[src/rtl/match_sched.sv]
// Frame sequencer for the binary template matcher: drives the line-buffer advance,
// sums per-row mismatch scores into TROWS-row windows and reports the lowest window.
`timescale 1ns/1ps
module match_sched #(
  parameter int IMG_W     = 640,
  parameter int IMG_H     = 480,
  parameter int TROWS     = 40,
  parameter int PRIME_CYC = 2,
  parameter int SW        = 7,
  parameter int AW        = 12
) (
  input  logic          clk,
  input  logic          rst,
  input  logic          start,
  input  logic          abort,
  input  logic          pause,
  output logic          busy,
  output logic          lb_stall,
  input  logic          lb_valid,
  input  logic [9:0]    lb_xpos,
  input  logic [9:0]    lb_ypos,
  input  logic          lb_mark,
  input  logic [SW-1:0] score_in,
  output logic          res_valid,
  input  logic          res_ready,
  output logic          res_found,
  output logic [AW-1:0] res_score,
  output logic [9:0]    res_x,
  output logic [9:0]    res_y
);
  localparam int NPIX = IMG_W * IMG_H;
  localparam int PW   = $clog2(NPIX);
  localparam int RW   = $clog2(TROWS + 2);
  localparam int CW   = (PRIME_CYC > 1) ? $clog2(PRIME_CYC) : 1;

  localparam logic [PW-1:0] LAST_PIX  = PW'(NPIX - 1);
  localparam logic [RW-1:0] ROW_FULL  = RW'(TROWS);
  localparam logic [RW-1:0] ROW_SAT   = RW'(TROWS + 1);
  localparam logic [CW-1:0] PRIME_END = CW'(PRIME_CYC - 1);
  localparam logic [SW-1:0] SCORE_MAX = SW'(100);

  typedef enum logic [1:0] {S_IDLE, S_PRIME, S_RUN, S_DONE} state_t;

  state_t        r_state;
  logic [PW-1:0] r_pix_cnt;
  logic [CW-1:0] r_prime_cnt;
  logic [AW-1:0] r_acc;
  logic [RW-1:0] r_row_cnt;
  logic          r_win_ok;
  logic [9:0]    r_win_x;
  logic [9:0]    r_win_y;
  logic [AW-1:0] r_best;
  logic [9:0]    r_best_x;
  logic [9:0]    r_best_y;
  logic          r_found;

  logic [SW-1:0] w_score_c;
  logic          w_last;
  logic [AW-1:0] w_acc_n;
  logic [RW-1:0] w_row_n;
  logic          w_ok_n;
  logic [9:0]    w_win_x_n;
  logic [9:0]    w_win_y_n;
  logic [AW-1:0] w_best_n;
  logic [9:0]    w_best_x_n;
  logic [9:0]    w_best_y_n;
  logic          w_found_n;

  assign busy      = (r_state != S_IDLE);
  assign res_valid = (r_state == S_DONE);
  assign res_found = r_found;
  assign res_score = r_best;
  assign res_x     = r_best_x;
  assign res_y     = r_best_y;

  always_comb begin
    unique case (r_state)
      S_PRIME: lb_stall = 1'b0;
      S_RUN:   lb_stall = pause;
      default: lb_stall = 1'b1;
    endcase
  end

  always_comb begin
    // NOTE: every signal assigned here gets a default first, so no path can infer a latch.
    w_score_c  = (score_in > SCORE_MAX) ? SCORE_MAX : score_in;
    w_last     = (r_pix_cnt == LAST_PIX);
    w_acc_n    = r_acc + AW'(w_score_c);
    w_row_n    = (r_row_cnt == ROW_SAT) ? r_row_cnt : r_row_cnt + 1'b1;
    w_ok_n     = r_win_ok & lb_valid;
    w_win_x_n  = r_win_x;
    w_win_y_n  = r_win_y;
    w_best_n   = r_best;
    w_best_x_n = r_best_x;
    w_best_y_n = r_best_y;
    w_found_n  = r_found;
    if (lb_mark) begin
      w_acc_n   = AW'(w_score_c);
      w_row_n   = RW'(1);
      w_ok_n    = lb_valid;
      w_win_x_n = lb_xpos;
      w_win_y_n = lb_ypos;
      if (r_row_cnt == ROW_FULL && r_win_ok && r_acc < r_best) begin
        w_best_n   = r_acc;
        w_best_x_n = r_win_x;
        w_best_y_n = r_win_y;
        w_found_n  = 1'b1;
      end
    end
    // The last pixel closes the window it just extended, scored against the updated best.
    if (w_last && w_row_n == ROW_FULL && w_ok_n && w_acc_n < w_best_n) begin
      w_best_n   = w_acc_n;
      w_best_x_n = w_win_x_n;
      w_best_y_n = w_win_y_n;
      w_found_n  = 1'b1;
    end
  end

  // NOTE: sequential state uses non-blocking assignments so every register samples pre-edge values.
  always_ff @(posedge clk or negedge rst) begin
    if (!rst) begin
      r_state     <= S_IDLE;
      r_pix_cnt   <= '0;
      r_prime_cnt <= '0;
      r_acc       <= '0;
      r_row_cnt   <= '0;
      r_win_ok    <= 1'b0;
      r_win_x     <= '0;
      r_win_y     <= '0;
      r_best      <= '1;
      r_best_x    <= '0;
      r_best_y    <= '0;
      r_found     <= 1'b0;
    end else if (abort) begin
      r_state <= S_IDLE;
    end else begin
      unique case (r_state)
        S_IDLE: begin
          if (start) begin
            r_state     <= S_PRIME;
            r_pix_cnt   <= '0;
            r_prime_cnt <= '0;
            r_acc       <= '0;
            r_row_cnt   <= '0;
            r_win_ok    <= 1'b0;
            r_win_x     <= '0;
            r_win_y     <= '0;
            r_best      <= '1;
            r_best_x    <= '0;
            r_best_y    <= '0;
            r_found     <= 1'b0;
          end
        end
        S_PRIME: begin
          if (r_prime_cnt == PRIME_END) r_state <= S_RUN;
          else                          r_prime_cnt <= r_prime_cnt + 1'b1;
        end
        S_RUN: begin
          if (!pause) begin
            r_pix_cnt <= r_pix_cnt + 1'b1;
            r_acc     <= w_acc_n;
            r_row_cnt <= w_row_n;
            r_win_ok  <= w_ok_n;
            r_win_x   <= w_win_x_n;
            r_win_y   <= w_win_y_n;
            r_best    <= w_best_n;
            r_best_x  <= w_best_x_n;
            r_best_y  <= w_best_y_n;
            r_found   <= w_found_n;
            if (w_last) r_state <= S_DONE;
          end
        end
        S_DONE: begin
          if (res_ready) r_state <= S_IDLE;
        end
        default: r_state <= S_IDLE;
      endcase
    end
  end

endmodule
[config.mk]
export PLATFORM = ihp-sg13g2
export DESIGN_NAME = match_sched
export DESIGN_NICKNAME = d
export VERILOG_FILES = /design/src/rtl/match_sched.sv
export SDC_FILE = /design/constraint.sdc
export NUM_CORES = 1
export LEC_CHECK = 0
export BUFFER_PORTS_ARGS = -buffer_cell sg13g2_buf_4
export CELL_PAD_IN_SITES_DETAIL_PLACEMENT = 1
export CELL_PAD_IN_SITES_GLOBAL_PLACEMENT = 1
export CORE_UTILIZATION = 43
export CTS_BUF_LIST = sg13g2_buf_8
export DETAILED_ROUTE_END_ITERATION = 16
export PLACE_DENSITY_LB_ADDON = 0.1
export SLEW_MARGIN = 0
export SYNTH_ARGS = -nofsm -noshare
export SYNTH_HDL_FRONTEND = slang
export SYNTH_SLANG_ARGS = --single-unit
[constraint.sdc]
create_clock -name clk -period 2.25 [get_ports clk]
set_input_delay 0.225 -clock clk [delete_from_list [all_inputs] [get_ports clk]]
set_output_delay 0.225 -clock clk [all_outputs]
set_load 0.1 [all_outputs]
==> impl_results.md, run 1 <==
- Multi-input combinational cell area: 6450 um^2
- Die X: 204 um
- NumNets Final: 1,220
- Max-slew violations: 0
- Pwr dens: 256 nW/um^2
- Synth cell types: 39
- Clock-pin slew on the worst setup and hold paths: 0.03 ns
- Total GRT Usage: 9.97%
- Violated checks: max-fanout violations, negative setup slack
- Metal4 routed WL: 1.02 mm
- WHS: 0.144 ns
- H-Tree Depth: 4
- Vias: 7,285
- CTS tree: done
- Sink Count: 94
- Setup crit end kind: register
- VDD IR max: 13,000 uV
- Slew @ Worst Pin: 0.370 ns
- Syn avg cell area: 13.6 um^2
- DRT antenna net count: 0
- Setup TNS: -5.11 ns
- Max-fanout violation count: 1
- DRT Metal2 WL: 17.6 mm
- Fin. Hold Viols: 0
- Max_slew headroom: 85.2%
- Share of layout cells above drive strength 1: 14.3%
- Fmax: 410 MHz
- Mapped Cells: 908
- Syn_nets: 943
- CP arrival: 2.55 ns
- Worst Hold Class: primary input to register
- CTS max path bufs: 2
- Tot Pwr: 3.90 mW
- Vias in the first global route: 7,467
- Crit Path Max Fanout: 8
- # Max-Cap Violations: 0
- Pre-Repair DR Iteration Count: 4
- Final Setup Violations: 33
- Most frequent cells in the layout: buf_1, nand2_1, o21ai_1, dfrbpq_1, inv_1
- Routed WL: 31.1 mm
- Root buf cell: buf_8
- Clock latency on the worst-skew pair: 0.23 ns
- #FFs+latches synth: 94
- Per-cell routed wire length: 26.2 um
- First-pass GRT wire length: 49.2 mm
- Worst path slowest cell: dfrbpq_2
- N_diodes: 0
- # IOs: 71
- Netlist Area Pre-Place: 12,300 um^2
- Largest net degree at the start of global routing: 17
- Tcrit/Tclk final: 108%
- Placer congestion estimate: 0.542
- Yosys warnings: 1
- Antenna violations before repair: 0
- # rows: 44
- Largest stage delay on the critical path: 0.20 ns
- Tmin final: 2.44 ns
- Die area: 41,800 um^2
- DR iter-0 viols: 392
- Setup Skew: 0.00774 ns
- Core Region: 28,100 um^2
- Tapcells: 0
- Crit-path cells: buf_1 -> nand2_1 -> a221oi_1 -> a221oi_1 -> buf_2 -> buf_1 -> o21ai_1 -> a21oi_1 -> nor3_2 -> a221oi_1 -> buf_1 -> nand3b_1 -> nand4_1 -> o21ai_1 -> buf_4 -> buf_2 -> buf_8 -> nand4_1 -> nand3_1
- Filler instances: 2,066
- Die Height: 204 um
- Status: complete, but fails checks
- Routed length on Metal3: 12.4 mm
- Critical path type: register to register
- Vias per cell: 6.15
- Detail Placement HPWL: 25.1 mm
- Crit path launch type: register
- Initial Utilization: 43.9%
- FF/Latch Area: 4620 um^2
- Min setup slack post-route: -0.190 ns
- Gr ovfl total: 0
- TritonCTS Buffers: 17
- CP required: 2.36 ns
- Register area share after synthesis: 37.3%
- Commonest non-fill, non-tap cell in the layout: buf_1
- DR DRC count: 0
- RSZ-0062 raised after global routing: true
- Leak Pwr: 756 nW
- Area Growth Syn to Fin: 23.6%
- # port buffers: 70
==> final cells by class <==
type / instances / share of cell area, %
Multi-Input combinational cell: 645 / 42.3
Timing Repair Buffer: 339 / 21.5
Clock buffer: 17 / 2.63
Clock inverter: 2 / 0.0714
Inverter: 88 / 3.21
Sequential cell: 94 / 30.3
==> state kept, by name, indices dropped and copies added (netlist names) <==
register	flops
r_acc	12
r_pix_cnt	19
r_prime_cnt	1
r_row_cnt	6
r_state	2
r_win_ok	1
r_win_x	10
r_win_y	10
res_found	1
res_score	12
res_x	10
res_y	10
==> logic make-up after synthesis <==
kind of cell	after synthesis	synth area share (%)
and+or+nand+nor	402	28.8
AOI/OAI and AO/OA	189	15.5
buffers and inverters	169	11.3
DFF	94	37.3
xor gates and xnor gates	32	3.77
muxes	22	3.24
==> cell usage after synthesis (all sizes together) <==
| cell | n | area [um^2] |
|---|---|---|
| nand2 | 108 | 791 |
| dfrbpq | 94 | 4600 |
| inv | 88 | 481 |
| o21ai | 88 | 798 |
| buf | 81 | 918 |
| nor2 | 70 | 512 |
| nand3 | 58 | 526 |
| a21oi | 40 | 385 |
| a22oi | 37 | 401 |
| nand4 | 35 | 381 |
| or2 | 34 | 308 |
| nor3 | 23 | 216 |
| mux2 | 22 | 399 |
| xnor2 | 22 | 319 |
| and2 | 19 | 174 |
| a21o | 12 | 154 |
| a221oi | 12 | 174 |
| nor4 | 12 | 152 |
| nor2b | 10 | 90.7 |
| xor2 | 10 | 145 |
| and3 | 9 | 114 |
| nand2b | 8 | 72.6 |
| nand3b | 6 | 76.2 |
| or4 | 5 | 72.6 |
| or3 | 3 | 38.1 |
| and4 | 2 | 29.0 |
==> worst max-delay path: cells and delay by family (launching register included) <==
family	cells	cell delay [ns]
flops	1	0.20
simple gates	6	0.54
compound gates	6	0.84
buf+inv	7	0.74
==> path summary, 6_finish.rpt <==
check | from | end | slack, ns | cells past startpoint
worst max-delay path | r_acc[1] | res_y[2] | -0.19 | 19
worst min-delay path | abort | r_state[1] | 0.14 | 2
worst max register to register | r_acc[1] | res_y[2] | -0.19 | 19
worst min register to register | res_found | res_found | 0.30 | 2
max in group asynchronous | rst | res_score[1] | 1.34 | 4
min in group asynchronous | rst | r_win_y[5] | 0.33 | 2
==> layer usage <==
metal | vias to the layer above | part of all wire, % | global-route usage [%]
Metal5 | - | 0 | 0
Metal4 | 0 | 3.3 | 0
Metal3 | 163 | 40 | 14.1
Metal1 | 3722 | - | -
Metal2 | 3400 | 57 | 27.3
==> report_power, final <==
group          switching (mW)  total, mW  internal [mW]
registers              0.0283       2.36           2.33
clock network           0.413      0.966          0.553
logic                   0.347      0.578          0.231
total                   0.789       3.90           3.11
==> metrics by stage <==
stage / instances / setup WS, ns / instance area, um^2 / util (%)
detailed placement: 1143 / -0.409 / 14400 / 51.1
CTS: 1174 / -0.186 / 15000 / 53.5
finish: 1185 / -0.190 / 15200 / 54.2
floorplan: 908 / 0.00693 / 12300 / -
global route: 1185 / -0.337 / 15200 / 54.2
global placement: 1143 / -0.324 / 14400 / 51.1
==> repair_timing <==
action,CTS,global route
setup buffers,13,13
endpoints found under the setup margin,33,33
gates resized for setup,27,21
hold buffers,0,0
pin swaps,31,27
No activity file was read; power rests on OpenSTA's default activity.
==> run 2: changes to the inputs <==
--- a/config.mk
+++ b/config.mk
@@ -13,3 +13,3 @@
 export DETAILED_ROUTE_END_ITERATION = 16
-export PLACE_DENSITY_LB_ADDON = 0.1
+export PLACE_DENSITY_LB_ADDON = 0.3
 export SLEW_MARGIN = 0
==> constraint.sdc (replaced) <==
create_clock -name clk -period 2.25 [get_ports clk]
set_input_delay 0.45 -clock clk [delete_from_list [all_inputs] [get_ports clk]]
set_output_delay 0.45 -clock clk [all_outputs]
set_load 0.1 [all_outputs]
==> run 2 against run 1 <==
The flow still finishes with violations (max-fanout violations, negative setup slack); clock skew down 0.0033 ns; combinational power up 7.3%; sequential power about the same; critical path depth down 1; non-clock buffer count up 21; core utilization up 1.5 points; final cell count up 1.8%; sequential share of layout area down 0.83 points; worst setup slack worse by 0.034 ns; register-to-register slack worse by 0.03 ns; clock power up 1%.
==> impl_results.md, run 2 (synthesis results as in run 1) <==
- Critical path type: primary input to register
- # IOs: 71 (unchanged)
- Max-fanout violation count: 1 (unchanged)
- Gr ovfl total: 0 (unchanged)
- Area Growth Syn to Fin: 27.0%
- Status: complete, but fails checks
- Per-cell routed wire length: 24.8 um (-5.6%)
- Tmin final: 2.47 ns (+0.0339 ns)
- Detail Placement HPWL: 23.1 mm (-8.1%)
- Pre-Repair DR Iteration Count: 4 (unchanged)
- H-Tree Depth: 4 (unchanged)
- Antenna violations before repair: 0 (unchanged)
- Die area: 41,800 um^2 (unchanged)
- DRT Metal2 WL: 16.8 mm (-4.6%)
- Multi-input combinational cell area: 6450 um^2 (unchanged)
- Clock share of power: 24.7% (about the same)
- Initial Utilization: 43.9% (unchanged)
- DRT antenna net count: 0 (unchanged)
- Buf+Inv Stages, Crit Path: 6 (-1)
- Crit Path Max Fanout: 6 (-2)
- FF/Latch Area: 4610 um^2 (about the same)
- # hold bufs at CTS: 0 (unchanged)
- CTS tree: done
- Total GRT Usage: 9.53% (-0.45 points)
- Worst path slowest cell: or4_1
- Worst Hold Class: register to register
- CP arrival: 2.57 ns (+0.02 ns)
- Routed length on Metal3: 12.1 mm (-2.3%)
- Inst Count DP: 1,157 (+1.2%)
- Crit path launch type: primary input
- Leak Pwr: 732 nW (-3.1%)
- Max_slew headroom: 86.9% (+1.7 points)
- Clock latency on the worst-skew pair: 0.23 ns (about the same)
- Slew @ Worst Pin: 0.329 ns (-0.0415 ns)
- Finished Layout Cells: 1,206 (+1.8%)
- Setup Skew: 0.00440 ns (-0.00334 ns)
- First-pass GRT wire length: 47.3 mm (-3.9%)
- Crit-path cells: buf_4 -> buf_2 -> o21ai_1 -> a21oi_2 -> nand3b_1 -> buf_1 -> and3_1 -> a221oi_1 -> buf_2 -> a21oi_1 -> nand2_1 -> a221oi_1 -> buf_1 -> or4_1 -> a21oi_2 -> buf_8 -> mux2_1 -> o21ai_1
- Sw frac: 20.3% (+0.14 points)
- Violated checks: max-fanout violations, negative setup slack
- Largest net degree at the start of global routing: 17 (unchanged)
- Fin. Hold Viols: 0 (unchanged)
- Reg power frac: 59.7% (-0.7 points)
- Die Height: 204 um (unchanged)
- Core Region: 28,100 um^2 (unchanged)
- NumNets Final: 1,241 (+1.7%)
- RSZ-0062 raised after global routing: true
- Setup crit end kind: register
- Clock-pin slew on the worst setup and hold paths: 0.03 ns (about the same)
- DR DRC count: 0 (unchanged)
- Max FFs per register: 19 (unchanged)
- Combinational share of power: 15.7% (+0.9 points)
- Root buf cell: buf_8
- Most frequent cells in the layout: buf_1, nand2_1, dfrbpq_1
- Vias: 7,183 (-1.4%)
- VDD IR max: 9630 uV (-26%)
- Share of layout cells above drive strength 1: 14.2% (-0.17 points)
- Fmax: 404 MHz (-1.4%)
- Tcrit/Tclk final: 110% (+1.5 points)
- Filler instances: 2,084 (+0.87%)
- # rows: 44 (unchanged)
- CTS max path bufs: 2 (unchanged)
- P_sw: 805 uW (+2.1%)
- Reg with most FFs: r_pix_cnt
- Placer congestion estimate: 0.470 (-13%)
- N_diodes: 0 (unchanged)
- Vias in the first global route: 7,378 (-1.2%)
- Internal Power: 3.15 mW (+1.2%)
- Sink Count: 94 (unchanged)
- Highest Signal Layer: Metal5
- Metal4 routed WL: 880 um (-14%)
- # Max-Cap Violations: 0 (unchanged)
- Tapcells: 0 (unchanged)
- Largest stage delay on the critical path: 0.21 ns (about the same)
- Routed WL: 29.9 mm (-3.9%)
- Max-slew violations: 0 (unchanged)
- Final Setup Violations: 33 (unchanged)
- Vias per cell: 5.96 (-3.1%)
- Min setup slack post-route: -0.224 ns (-0.0339 ns)
- Post-Route Utilization: 55.8% (+1.5 points)
- DR iter-0 viols: 368 (-6.1%)
- Commonest non-fill, non-tap cell in the layout: buf_1
- Delay-heaviest family, CP: compound AO/OA/AOI/OAI gates
- Die X: 204 um (unchanged)
- CP required: 2.34 ns (-0.02 ns)
- TritonCTS Buffers: 17 (unchanged)
- # port buffers: 70 (unchanged)
- Pwr dens: 253 nW/um^2 (-1.3%)
-- run 2: path summary, 6_finish.rpt --
| check | to | slack, ns | startpoint | cells after the start |
|---|---|---|---|---|
| setup / recovery | res_score[5] | -0.22 | score_in[1] | 18 |
| hold / removal | r_prime_cnt | 0.30 | r_prime_cnt | 2 |
| setup reg to reg | res_score[5] | -0.22 | res_score[0] | 14 |
| hold reg to reg | r_prime_cnt | 0.30 | r_prime_cnt | 2 |
| max in group asynchronous | res_x[9] | 1.16 | rst | 4 |
| min in group asynchronous | r_win_y[3] | 0.60 | rst | 2 |
-- run 2: through the flow --
stage / hold WS (ns) / power (mW) / area, um^2 / setup TNS (ns) / setup WS (ns)
after floorplan: 0.270 / 2.70 / 12400 / -5.41 / -0.172
after CTS: 0.307 / 3.93 / 15300 / -3.25 / -0.148
after global placement: 0.291 / 2.90 / 14500 / -13.47 / -0.451
after detailed placement: 0.298 / 2.91 / 14500 / -14.83 / -0.520
final: 0.303 / 3.96 / 15700 / -5.51 / -0.224
after global routing: 0.316 / 4.10 / 15700 / -10.60 / -0.367
-- run 2: cell type report --
cell class              count  area share, %
flip-flops and latches     94           29.5
inverters                  88           3.13
multi-input cells         645           41.2
clock inverters             2         0.0695
repair buffers            360           23.6
clock buffers              17           2.56
-- run 2: metal layers --
layer / global-route usage, % / up-vias
Metal3: 14.2 / 155
Metal4: 0 / 4
Metal5: 0 / -
Metal2: 25.2 / 3252
Metal1: - / 3772
-- run 2: repair_timing --
action	4_1_cts	5_1_grt
gates resized for setup	29	32
hold endpoints to repair	0	0
setup endpoints to repair	33	33
pin swaps	64	50
setup buffers	18	12
-- run 2: worst reg2reg max path, stage by stage (launching register included) --
cell      delay (ns)
dfrbpq_1        0.19
nor2_2          0.07
a221oi_1        0.08
a221oi_1        0.33
o21ai_1         0.15
a21oi_2         0.20
mux2_1          0.22
a221oi_1        0.19
o21ai_1         0.09
buf_1           0.09
or4_1           0.23
a21oi_2         0.11
buf_8           0.11
mux2_1          0.16
o21ai_1         0.11
-- run 2: power by group through the flow --
stage | Clock, mW | Sequential [mW] | Combinational (mW)
floorplan | 0 | 2.39 | 0.316
global placement | 0 | 2.38 | 0.519
detailed placement | 0 | 2.38 | 0.532
CTS | 0.999 | 2.36 | 0.569
global route | 1.06 | 2.36 | 0.677
finish | 0.978 | 2.36 | 0.620
==> run 3: changes to the inputs <==
SKIP_CTS_REPAIR_TIMING = 1   (was unset)
==> run 3 against run 2 <==
The flow still finishes with violations (max-fanout violations, negative setup slack); wire length down 2.9%; worst hold slack better by 0.0015 ns; non-clock buffer count down 15; critical path type unchanged; largest power group unchanged.
==> impl_results.md, run 3 (synthesis results as in run 1) <==
- Fin. Hold Viols: 0 (unchanged)
- Routed length on Metal3: 12.0 mm (-1.4%)
- Tmin final: 2.44 ns (-0.0315 ns)
- # port buffers: 70 (unchanged)
- Routed WL: 29.0 mm (-2.9%)
- CP arrival: 2.54 ns (-0.03 ns)
- CTS tree: done
- Most frequent CP cell: o21ai_1
- Setup Skew: 0.00641 ns (+0.00201 ns)
- Hold Crit Endpoint: r_prime_cnt
- Most frequent cells in the layout: buf_1, nand2_1, inv_1, o21ai_1, dfrbpq_1
- Crit Path Max Fanout: 8 (+2)
- Clock-pin slew on the worst setup and hold paths: 0.03 ns (about the same)
- Metal4 routed WL: 774 um (-12%)
- Vias: 7,061 (-1.7%)
- Setup TNS: -4.63 ns (+0.886 ns)
- TritonCTS Buffers: 17 (unchanged)
- Hold Crit Start: r_prime_cnt
- # Max-Cap Violations: 0 (unchanged)
- Max-fanout violation count: 1 (unchanged)
- Largest stage delay on the critical path: 0.26 ns (+0.05 ns)
- Core Region: 28,100 um^2 (unchanged)
- Reg2reg start: r_row_cnt[4]
- Pwr dens: 255 nW/um^2 (+1.0%)
- Sink Count: 94 (unchanged)
- H-Tree Depth: 4 (unchanged)
- Post-Layout Inst Area: 15,300 um^2 (-2.1%)
- Min setup slack post-route: -0.192 ns (+0.0315 ns)
- Crit path launch type: primary input
- Critical R2R Capture: res_y[0]
- Tcrit/Tclk final: 109% (-1.4 points)
- Gr ovfl total: 0 (unchanged)
- Worst path slowest cell: or4_1
- Max-slew violations: 0 (unchanged)
- Tapcells: 0 (unchanged)
- Reg2Reg Setup Slack: -0.19 ns (+0.03 ns)
- Buf+Inv Stages, Crit Path: 6 (unchanged)
- Status: complete, but fails checks
- NumNets Final: 1,226 (-1.2%)
- Slew @ Worst Pin: 0.355 ns (+0.0260 ns)
- Tot Pwr: 3.92 mW (-1.1%)
- Vias in the first global route: 7,253 (-1.7%)
- N_diodes: 0 (unchanged)
- Max FFs per register: 19 (unchanged)
- DRT antenna net count: 0 (unchanged)
- Final Setup Violations: 33 (unchanged)
- Die X: 204 um (unchanged)
- Hold Path Depth: 2 (unchanged)
- Fmax: 409 MHz (+1.3%)
- # IOs: 71 (unchanged)
- Per-cell routed wire length: 24.4 um (-1.7%)
- Post-Place Cell Area: 14,500 um^2 (unchanged)
- CP required: 2.35 ns (about the same)
- Setup WS pre-CTS: -0.520 ns (unchanged)
- RSZ-0062 raised after global routing: true
- Die area: 41,800 um^2 (unchanged)
- First-pass GRT wire length: 46.2 mm (-2.3%)
- Worst Hold Class: register to register
- WHS: 0.305 ns (+0.00148 ns)
- DR iter-0 viols: 359 (-2.4%)
- Critical path type: primary input to register
- VDD IR max: 9750 uV (+1.2%)
- Commonest non-fill, non-tap cell in the layout: buf_1
- R2R depth: 17 (+3)
- Detail Placement HPWL: 23.1 mm (unchanged)
- Max_slew headroom: 85.9% (-1.0 points)
- Setup crit end kind: register
- Antenna violations before repair: 0 (unchanged)
- Largest net degree at the start of global routing: 17 (unchanged)
- Root buf cell: buf_8
- CTS max path bufs: 2 (unchanged)
- Reg with most FFs: r_pix_cnt
- Placer congestion estimate: 0.470 (unchanged)
- DRT Metal2 WL: 16.3 mm (-3.3%)
- Leak Pwr: 748 nW (+2.1%)
- # rows: 44 (unchanged)
- Violated checks: max-fanout violations, negative setup slack
- Clock latency on the worst-skew pair: 0.24 ns (about the same)
- Crit-path cells: buf_4 -> nand2_1 -> or4_1 -> nor4_2 -> o21ai_1 -> buf_1 -> a21oi_1 -> nor3_2 -> a221oi_1 -> o21ai_1 -> buf_1 -> nor4_2 -> o21ai_1 -> buf_2 -> buf_8 -> buf_16 -> nand4_1 -> nand3_1
- Initial Utilization: 43.9% (unchanged)
- DR DRC count: 0 (unchanged)
- Area Growth Syn to Fin: 24.4%
- Pre-Repair DR Iteration Count: 4 (unchanged)
- Vias per cell: 5.93 (-0.46%)
- Total GRT Usage: 9.29% (-0.23 points)
- Delay-heaviest family, CP: simple AND/OR/NAND/NOR gates
- Share of layout cells above drive strength 1: 13.7% (-0.49 points)
- Die Height: 204 um (unchanged)
## run 3: worst register-to-register path: cells and delay by family (launching register included)
family | cells | stage delay (ns)
DFF | 1 | 0.18
and+or+nand+nor | 7 | 1.02
buffers and inverters | 5 | 0.52
AOI/OAI and AO/OA | 5 | 0.58
## run 3: layout make-up
| type | count | area, um^2 |
|---|---|---|
| clock buffer | 17 | 401 |
| fill | 2099 | 12800 |
| sequential | 94 | 4620 |
| clock inverter | 2 | 10.9 |
| timing repair buffer | 345 | 3410 |
| multi-input combinational | 645 | 6420 |
| inverter | 88 | 483 |
## run 3: stage by stage
stage / utilization (%) / instances
6_report: 54.6 / 1191
5_1_grt: 54.6 / 1191
4_1_cts: 53.2 / 1176
3_5_place_dp: 51.7 / 1157
3_3_place_gp: 51.7 / 1157
2_1_floorplan: - / 908
## run 3: power breakdown
group / internal, mW / total [mW] / switching, mW
Sequential: 2.33 / 2.36 / 0.0316
Clock: 0.553 / 0.982 / 0.428
Combinational: 0.235 / 0.573 / 0.337
Total: 3.12 / 3.92 / 0.797
## run 3: how the worst max path moves through the flow
| stage | slack (ns) | end | from | cells after the start |
|---|---|---|---|---|
| 2_1_floorplan | -0.17 | res_score[7] | score_in[0] | 16 |
| 3_3_place_gp | -0.45 | res_x[6] | score_in[5] | 16 |
| 3_5_place_dp | -0.52 | res_y[0] | score_in[5] | 16 |
| 4_1_cts | -0.34 | res_y[0] | r_acc[1] | 15 |
| 5_1_grt | -0.39 | res_y[0] | r_row_cnt[4] | 17 |
| 6_report | -0.19 | res_y[0] | lb_mark | 18 |
## run 3: layer usage
| layer | part of all wire (%) | GRT usage [%] | up-vias |
|---|---|---|---|
| Metal5 | 0 | 0 | - |
| Metal4 | 2.7 | 0 | 0 |
| Metal3 | 41 | 13.9 | 123 |
| Metal2 | 56 | 24.4 | 3204 |
| Metal1 | - | - | 3734 |
